[config.mk]
export PLATFORM = asap7
export DESIGN_NAME = iir_biquad_mc
export DESIGN_NICKNAME = d
export VERILOG_FILES = /design/src/rtl/iir_pkg.sv /design/src/rtl/iir_mac_unit.sv /design/src/rtl/iir_biquad_mc.sv
export SDC_FILE = /design/constraint.sdc
export NUM_CORES = 2
export LEC_CHECK = 0
export ABC_AREA = 0
export BUFFER_PORTS_ARGS = -buffer_cell BUFx2_ASAP7_75t_R
export CORE_ASPECT_RATIO = 1.1
export CORE_MARGIN = 1
export CORE_UTILIZATION = 40
export CORNER = WC
export DETAILED_ROUTE_END_ITERATION = 10
export GPL_TIMING_DRIVEN = 0
export SYNTH_ARGS = -nofsm -noshare
export SYNTH_HDL_FRONTEND = slang
export SYNTH_SLANG_ARGS = --single-unit
[constraint.sdc]
# times in ps, capacitances in fF
create_clock -name clk -period 4540 [get_ports clk]
set_input_delay 681 -clock clk [delete_from_list [all_inputs] [get_ports clk]]
set_output_delay 681 -clock clk [all_outputs]
set_load 2 [all_outputs]
[src/rtl/iir_pkg.sv]
// ----------------------------------------------------------------------------
// iir_pkg
// Shared definitions for the multi-channel biquad section:
//   - FSM state encoding
//   - coefficient select codes (cfg_sel)
//   - power-on coefficient set applied to every channel
//   - output saturate / wrap helpers
// ----------------------------------------------------------------------------
package iir_pkg;

    typedef enum logic [2:0] {
        ST_IDLE = 3'd0,
        ST_MAC0 = 3'd1,
        ST_MAC1 = 3'd2,
        ST_MAC2 = 3'd3,
        ST_MAC3 = 3'd4,
        ST_MAC4 = 3'd5,
        ST_RES  = 3'd6,
        ST_OUT  = 3'd7
    } iir_state_e;

    localparam logic [2:0] SEL_B0 = 3'd0;
    localparam logic [2:0] SEL_B1 = 3'd1;
    localparam logic [2:0] SEL_B2 = 3'd2;
    localparam logic [2:0] SEL_A1 = 3'd3;
    localparam logic [2:0] SEL_A2 = 3'd4;

    localparam int NTAP = 5;

    // Order matches the tap order b0, b1, b2, a1, a2.
    localparam int COEF_DEF [NTAP] = '{30, 40, 30, 707, -212};

    // Clamp v to a signed dw-bit range when sat_en is set, otherwise pass it
    // through (the caller keeps only the low dw bits, i.e. wraps).
    function automatic logic signed [63:0] sat_or_wrap(input logic signed [63:0] v,
                                                       input int              dw,
                                                       input logic            sat_en);
        logic signed [63:0] hi;
        logic signed [63:0] lo;
        logic signed [63:0] r;
        hi = (64'sd1 <<< (dw - 1)) - 64'sd1;
        lo = -(64'sd1 <<< (dw - 1));
        if (sat_en && (v > hi)) begin
            r = hi;
        end else if (sat_en && (v < lo)) begin
            r = lo;
        end else begin
            r = v;
        end
        return r;
    endfunction

    // 1 when sat_or_wrap would clip v.
    function automatic logic sat_hit(input logic signed [63:0] v,
                                     input int              dw,
                                     input logic            sat_en);
        logic signed [63:0] hi;
        logic signed [63:0] lo;
        hi = (64'sd1 <<< (dw - 1)) - 64'sd1;
        lo = -(64'sd1 <<< (dw - 1));
        return sat_en && ((v > hi) || (v < lo));
    endfunction

endpackage

[src/rtl/iir_mac_unit.sv]
// ----------------------------------------------------------------------------
// iir_mac_unit
// Registered signed multiplier feeding an ACCW-bit accumulator.
//   clk, rst  : clock, synchronous active-low reset
//   clr       : clear accumulator and product register on the next edge
//   en        : register a*b on the next edge (otherwise the product reg is 0)
//   a, b      : signed operands
//   acc       : accumulator including the pending product (acc_q + prod_q),
//               so the last tap is visible one cycle after it is presented
// ----------------------------------------------------------------------------
module iir_mac_unit #(
    parameter int AW   = 12,
    parameter int BW   = 12,
    parameter int ACCW = 32
) (
    input  logic                   clk,
    input  logic                   rst,
    input  logic                   clr,
    input  logic                   en,
    input  logic signed [AW-1:0]   a,
    input  logic signed [BW-1:0]   b,
    output logic signed [ACCW-1:0] acc
);

    logic signed [AW+BW-1:0] prod_q;
    logic signed [AW+BW-1:0] prod_d;
    logic signed [ACCW-1:0]  acc_q;
    logic signed [ACCW-1:0]  acc_d;

    // Next product and accumulator values.
    always_comb begin
        prod_d = '0;
        acc_d  = acc_q;
        if (en) begin
            prod_d = a * b;
        end else begin
            prod_d = '0;
        end
        if (clr) begin
            acc_d  = '0;
            prod_d = '0;
        end else begin
            acc_d = acc_q + ACCW'(prod_q);
        end
    end

    // Product and accumulator registers.
    always_ff @(posedge clk) begin
        if (!rst) begin
            prod_q <= '0;
            acc_q  <= '0;
        end else begin
            prod_q <= prod_d;
            acc_q  <= acc_d;
        end
    end

    assign acc = acc_q + ACCW'(prod_q);

endmodule

[src/rtl/iir_biquad_mc.sv]
// ----------------------------------------------------------------------------
// iir_biquad_mc
// Time-multiplexed multi-channel biquad: y = b0*x + b1*x1 + b2*x2 + a1*y1 + a2*y2,
// scaled by >>> SHIFT and saturated (SAT_EN=1) or wrapped to DW_OUT bits.
// One shared MAC evaluates the five taps in MAC0..MAC4; history and
// coefficients are held per channel.
//   clk, rst                : clock, synchronous active-low reset
//   in_valid/in_ready       : input handshake; in_ch / in_data sample
//   out_valid/out_ready     : output handshake; out_ch / out_data / out_sat
//   cfg_we/cfg_ch/cfg_sel/  : coefficient write (sel 0..4 = b0,b1,b2,a1,a2)
//   cfg_data
// ----------------------------------------------------------------------------
module iir_biquad_mc
    import iir_pkg::*;
#(
    parameter  int NCH    = 4,
    parameter  int DW_IN  = 12,
    parameter  int DW_OUT = 8,
    parameter  int CW     = 12,
    parameter  int ACCW   = 32,
    parameter  int SHIFT  = 11,
    parameter  int SAT_EN = 1,
    localparam int CHW    = (NCH > 1) ? $clog2(NCH) : 1
) (
    input  logic                     clk,
    input  logic                     rst,
    input  logic                     in_valid,
    output logic                     in_ready,
    input  logic [CHW-1:0]           in_ch,
    input  logic signed [DW_IN-1:0]  in_data,
    output logic                     out_valid,
    input  logic                     out_ready,
    output logic [CHW-1:0]           out_ch,
    output logic signed [DW_OUT-1:0] out_data,
    output logic                     out_sat,
    input  logic                     cfg_we,
    input  logic [CHW-1:0]           cfg_ch,
    input  logic [2:0]               cfg_sel,
    input  logic signed [CW-1:0]     cfg_data
);

    localparam int             OPW   = (DW_IN > DW_OUT) ? DW_IN : DW_OUT;
    localparam logic [CHW:0]   NCH_L = (CHW + 1)'(NCH);

    iir_state_e               state_q, state_d;
    logic signed [DW_IN-1:0]  x_q, x_d;
    logic [CHW-1:0]           ch_q, ch_d;
    logic                     bad_q, bad_d;
    logic signed [CW-1:0]     w_q [NTAP];
    logic signed [CW-1:0]     w_d [NTAP];
    logic signed [CW-1:0]     coef_q [NCH][NTAP];
    logic signed [CW-1:0]     coef_d [NCH][NTAP];
    logic signed [DW_IN-1:0]  x1_q [NCH];
    logic signed [DW_IN-1:0]  x1_d [NCH];
    logic signed [DW_IN-1:0]  x2_q [NCH];
    logic signed [DW_IN-1:0]  x2_d [NCH];
    logic signed [DW_OUT-1:0] y1_q [NCH];
    logic signed [DW_OUT-1:0] y1_d [NCH];
    logic signed [DW_OUT-1:0] y2_q [NCH];
    logic signed [DW_OUT-1:0] y2_d [NCH];
    logic                     out_valid_q, out_valid_d;
    logic signed [DW_OUT-1:0] out_data_q, out_data_d;
    logic [CHW-1:0]           out_ch_q, out_ch_d;
    logic                     out_sat_q, out_sat_d;

    logic                     mac_clr_s;
    logic                     mac_en_s;
    logic signed [OPW-1:0]    op_a_s;
    logic signed [CW-1:0]     op_b_s;
    logic signed [ACCW-1:0]   acc_s;
    logic signed [ACCW-1:0]   acc_sh_s;
    logic signed [63:0]       acc_ext_s;
    logic signed [DW_OUT-1:0] y_s;
    logic                     y_sat_s;
    logic                     in_ch_ok_s;
    logic                     cfg_ok_s;

    iir_mac_unit #(
        .AW   (OPW),
        .BW   (CW),
        .ACCW (ACCW)
    ) u_mac (
        .clk (clk),
        .rst (rst),
        .clr (mac_clr_s),
        .en  (mac_en_s),
        .a   (op_a_s),
        .b   (op_b_s),
        .acc (acc_s)
    );

    assign in_ch_ok_s = ({1'b0, in_ch} < NCH_L);
    assign cfg_ok_s   = ({1'b0, cfg_ch} < NCH_L) && (cfg_sel <= SEL_A2);
    assign acc_sh_s   = acc_s >>> SHIFT;
    assign acc_ext_s  = 64'(acc_sh_s);
    assign y_s        = DW_OUT'(sat_or_wrap(acc_ext_s, DW_OUT, SAT_EN != 0));
    assign y_sat_s    = sat_hit(acc_ext_s, DW_OUT, SAT_EN != 0);

    // Next-state, tap operand selection and history / coefficient updates.
    always_comb begin
        state_d     = state_q;
        x_d         = x_q;
        ch_d        = ch_q;
        bad_d       = bad_q;
        w_d         = w_q;
        coef_d      = coef_q;
        x1_d        = x1_q;
        x2_d        = x2_q;
        y1_d        = y1_q;
        y2_d        = y2_q;
        out_valid_d = out_valid_q;
        out_data_d  = out_data_q;
        out_ch_d    = out_ch_q;
        out_sat_d   = out_sat_q;
        mac_clr_s   = 1'b0;
        mac_en_s    = 1'b0;
        op_a_s      = '0;
        op_b_s      = '0;

        // The bank is written in any state; the working set w_q shields an
        // in-flight sample from the change.
        if (cfg_we && cfg_ok_s) begin
            coef_d[cfg_ch][cfg_sel] = cfg_data;
        end else begin
            coef_d = coef_q;
        end

        case (state_q)
            ST_IDLE: begin
                mac_clr_s = 1'b1;
                if (in_valid) begin
                    x_d     = in_data;
                    ch_d    = in_ch;
                    bad_d   = !in_ch_ok_s;
                    state_d = ST_MAC0;
                    for (int k = 0; k < NTAP; k++) begin
                        w_d[k] = in_ch_ok_s ? coef_q[in_ch][k] : '0;
                    end
                end else begin
                    state_d = ST_IDLE;
                end
            end
            ST_MAC0: begin
                // An out-of-range channel is swallowed: no taps, no output.
                if (bad_q) begin
                    state_d = ST_IDLE;
                end else begin
                    mac_en_s = 1'b1;
                    op_a_s   = OPW'(x_q);
                    op_b_s   = w_q[0];
                    state_d  = ST_MAC1;
                end
            end
            ST_MAC1: begin
                mac_en_s = 1'b1;
                op_a_s   = OPW'(x1_q[ch_q]);
                op_b_s   = w_q[1];
                state_d  = ST_MAC2;
            end
            ST_MAC2: begin
                mac_en_s = 1'b1;
                op_a_s   = OPW'(x2_q[ch_q]);
                op_b_s   = w_q[2];
                state_d  = ST_MAC3;
            end
            ST_MAC3: begin
                mac_en_s = 1'b1;
                op_a_s   = OPW'(y1_q[ch_q]);
                op_b_s   = w_q[3];
                state_d  = ST_MAC4;
            end
            ST_MAC4: begin
                mac_en_s = 1'b1;
                op_a_s   = OPW'(y2_q[ch_q]);
                op_b_s   = w_q[4];
                state_d  = ST_RES;
            end
            ST_RES: begin
                out_valid_d  = 1'b1;
                out_data_d   = y_s;
                out_ch_d     = ch_q;
                out_sat_d    = y_sat_s;
                x2_d[ch_q]   = x1_q[ch_q];
                x1_d[ch_q]   = x_q;
                y2_d[ch_q]   = y1_q[ch_q];
                y1_d[ch_q]   = y_s;
                state_d      = ST_OUT;
            end
            ST_OUT: begin
                if (out_ready) begin
                    out_valid_d = 1'b0;
                    state_d     = ST_IDLE;
                end else begin
                    state_d = ST_OUT;
                end
            end
            default: begin
                state_d = ST_IDLE;
            end
        endcase
    end

    // State, working set, history, coefficient bank and output registers.
    always_ff @(posedge clk) begin
        if (!rst) begin
            state_q     <= ST_IDLE;
            x_q         <= '0;
            ch_q        <= '0;
            bad_q       <= 1'b0;
            out_valid_q <= 1'b0;
            out_data_q  <= '0;
            out_ch_q    <= '0;
            out_sat_q   <= 1'b0;
            for (int k = 0; k < NTAP; k++) begin
                w_q[k] <= '0;
            end
            for (int c = 0; c < NCH; c++) begin
                x1_q[c] <= '0;
                x2_q[c] <= '0;
                y1_q[c] <= '0;
                y2_q[c] <= '0;
                for (int k = 0; k < NTAP; k++) begin
                    coef_q[c][k] <= CW'(COEF_DEF[k]);
                end
            end
        end else begin
            state_q     <= state_d;
            x_q         <= x_d;
            ch_q        <= ch_d;
            bad_q       <= bad_d;
            w_q         <= w_d;
            coef_q      <= coef_d;
            x1_q        <= x1_d;
            x2_q        <= x2_d;
            y1_q        <= y1_d;
            y2_q        <= y2_d;
            out_valid_q <= out_valid_d;
            out_data_q  <= out_data_d;
            out_ch_q    <= out_ch_d;
            out_sat_q   <= out_sat_d;
        end
    end

    assign in_ready  = rst && (state_q == ST_IDLE);
    assign out_valid = out_valid_q;
    assign out_data  = out_data_q;
    assign out_ch    = out_ch_q;
    assign out_sat   = out_sat_q;

endmodule

==> results.json <==
{
  "port-buffer-count": 32,
  "vdd.ir_drop.worst_mv": 0.286,
  "final_cell_area_sq_um": 528,
  "rsz0062_at_grt": "no",
  "cts-root-buf": "BUFx8",
  "drive_gt1_share_pct": 44.4,
  "crit_type": "reg -> reg",
  "clock_latency_ps": 144,
  "synth_ff_type": "DFFHQNx1",
  "slew_headroom_pct": 32.3,
  "power_density_nw_per_um2": 499,
  "synth_top_area_share_pct": 31.8,
  "die_w_microns": 35.7,
  "grt_pass1_vias": 30799,
  "die_h_microns": 39.1,
  "crit_path_top_delay_cell": "FAx1",
  "drtIter0Drc": 935,
  "yosysSeqAreaShare_pct": 31.8,
  "dp_slack_ps": 2481,
  "yosys_warnings": 1,
  "hpwlAfterDp_microns": 9710,
  "grt_overflow": 0,
  "fin_crit_sh_pct": 45.8,
  "critPathLaunchType": "flip-flop",
  "worst_pin_slew_ps": 217,
  "syn_to_final_growth_pct": 5.54,
  "whs_ps": 95.7,
  "synth-seq-cells": 545,
  "firstDrtPassIters": 5,
  "final_nets": 4412,
  "routed_wirelength_microns": 12900,
  "synth_most_common_cell": "BUFx2",
  "avgRoutedWirePerCell_microns": 2.79,
  "hold_violations": 0,
  "synth_area_leaders": "DFFHQNx1 32%, OA211x2 13%, NAND2x1 11%, BUFx2 9.8%, FAx1 4.9%",
  "synth_largest_area_cell": "DFFHQNx1",
  "required_ps": 4655,
  "coreArea_sq_um": 1240,
  "postCtsSetupRepairBufs": 0,
  "diodes": 0,
  "status": "complete, no violations",
  "synth.distinct_cells": 45,
  "fin_skew_ps": 17.9,
  "grt_use_total_pct": 10.9,
  "syn_avg_cell_area_sq_um": 0.119,
  "ys_top_cells_by_count": "671 x BUFx2, 614 x NAND2x1, 554 x OA211x2",
  "drc": 0,
  "core.rowCount": 137,
  "layout_setup_ws_ps": 2462,
  "place_area_sq_um": 512,
  "die_area_sq_um": 1400,
  "clk_path_buf_depth": 3,
  "grt_pass1_wl_microns": 18700,
  "clock-sinks": 545,
  "max_freq_ghz": 0.481,
  "fill_cells": 6420,
  "cp_common_cell": "MAJx2",
  "start_util_pct": 40.2,
  "synthArstFlopShare_pct": 0,
  "cts_resized": 0,
  "leakagePower_nw": 7740,
  "cp_max_fo": 10,
  "worst_path_largest_cell_delay_ps": 175,
  "viasPerCell": 7.68,
  "clkTransAtPathRegs_ps": 24,
  "min_path_type": "reg -> reg",
  "place_congestion": 0.607,
  "tritoncts.num_buffers": 35,
  "synth_nets": 4343,
  "tns_ps": 0,
  "cts_hold_buf": 0,
  "htreeDepth": 2,
  "vias": 35549,
  "ant_nets": 0,
  "crit_path_end_kind": "flip-flop",
  "crit_arrival_ps": 2193,
  "cap_violations": 0,
  "ioPinCount": 49,
  "netlist_area_sq_um": 500,
  "period_needed_ps": 2078,
  "cts_tree": "built",
  "maxSlewViolCount": 0,
  "syn_inst": 4187,
  "report.final.setup_viol": 0,
  "grt_max_degree": 24
}
[cell families (layout without fill, tap and decap cells)]
kind of cell	after synthesis	after routing	synth area share [%]
simple gates	1225	1225	21.6
compound gates	973	973	21.8
xor+xnor	147	147	4.72
buf+inv	1132	1228	13.9
fa+ha+maj	165	165	6.08
flops	545	545	31.8
[power by group]
| part | internal (mW) | switching (mW) | leakage [nW] | total [mW] |
|---|---|---|---|---|
| Combinational | 0.0181 | 0.0254 | 5960 | 0.0495 |
| Sequential | 0.116 | 0.00173 | 1460 | 0.119 |
| Clock | 0.0511 | 0.0432 | 315 | 0.0946 |
| Total | 0.185 | 0.0704 | 7740 | 0.263 |
[worst max-delay path, delay by kind of cell, from the launching register on]
kind,cells,cell delay [ps]
fa+ha+maj,9,711
buf+inv,8,467
compound gates,7,371
simple gates,6,276
xor+xnor,2,121
flops,1,86
[cell usage in the layout, fill, tap and decap left out, drive strengths merged, types with 88 or more instances in the layout]
| master | count |
|---|---|
| NOR2 | 169 |
| AO21 | 215 |
| AND2 | 181 |
| BUF | 766 |
| FA | 120 |
| OA211 | 554 |
| NAND2 | 615 |
| OR3 | 88 |
| DFFHQN | 545 |
| INV | 460 |
[final timing paths]
| kind | startpoint | to | slack (ps) | cells past startpoint |
|---|---|---|---|---|
| setup / recovery | ch_q[1]$_SDFFE_PN0P_ | u_mac.prod_q[22]$_SDFF_PP0_ | 2462 | 32 |
| hold / removal | coef_q[147]$_SDFFE_PN1P_ | coef_q[147]$_SDFFE_PN1P_ | 96 | 2 |
| setup reg to reg | ch_q[1]$_SDFFE_PN0P_ | u_mac.prod_q[22]$_SDFF_PP0_ | 2462 | 32 |
| hold reg to reg | coef_q[147]$_SDFFE_PN1P_ | coef_q[147]$_SDFFE_PN1P_ | 96 | 2 |
[through the flow]
step / util, % / total power, mW / instances
2_1_floorplan: - / 0.163 / 4187
3_3_place_gp: 41.2 / 0.172 / 4562
3_5_place_dp: 41.2 / 0.172 / 4562
4_1_cts: 42.4 / 0.264 / 4626
5_1_grt: 42.4 / 0.269 / 4626
6_report: 42.4 / 0.263 / 4626
[state kept, by name, summed over array words and instances, names as in the netlist, 2 cells and up]
| name | cells |
|---|---|
| y1_q | 32 |
| state_q | 3 |
| ch_q | 2 |
| out_ch | 2 |
| x2_q | 48 |
| out_data | 8 |
| w_q | 60 |
| x1_q | 48 |
| x_q | 12 |
| u_mac.acc_q | 32 |
| y2_q | 32 |
| coef_q | 240 |
| u_mac.prod_q | 24 |
[layout make-up]
cell class                      instances  area [sq um]  area share [%]
Buffer                                680          49.9            9.45
Clock buffer                           54          13.9            2.64
Clock inverter                         10          1.44           0.274
Inverter                              452          19.8            3.75
Multi-Input combinational cell       2510           271            51.4
Sequential cell                       545           159            30.1
Tap cell                              343          10.0            1.90
Timing Repair Buffer                   32          2.33           0.442
[routing by layer]
layer  routed length, microns  vias up  part of all wire [%]  track usage, %
M6                          3        0                 0.023               0
M1                          -    13272                     -               -
M5                        242        4                   1.9            1.62
M3                       6570     1766                    51            23.5
M7                          0        -                     0               0
M4                       1020      154                   7.9            2.02
M2                       5060    20353                    39            25.5
Power figures use the tool's default switching activity.
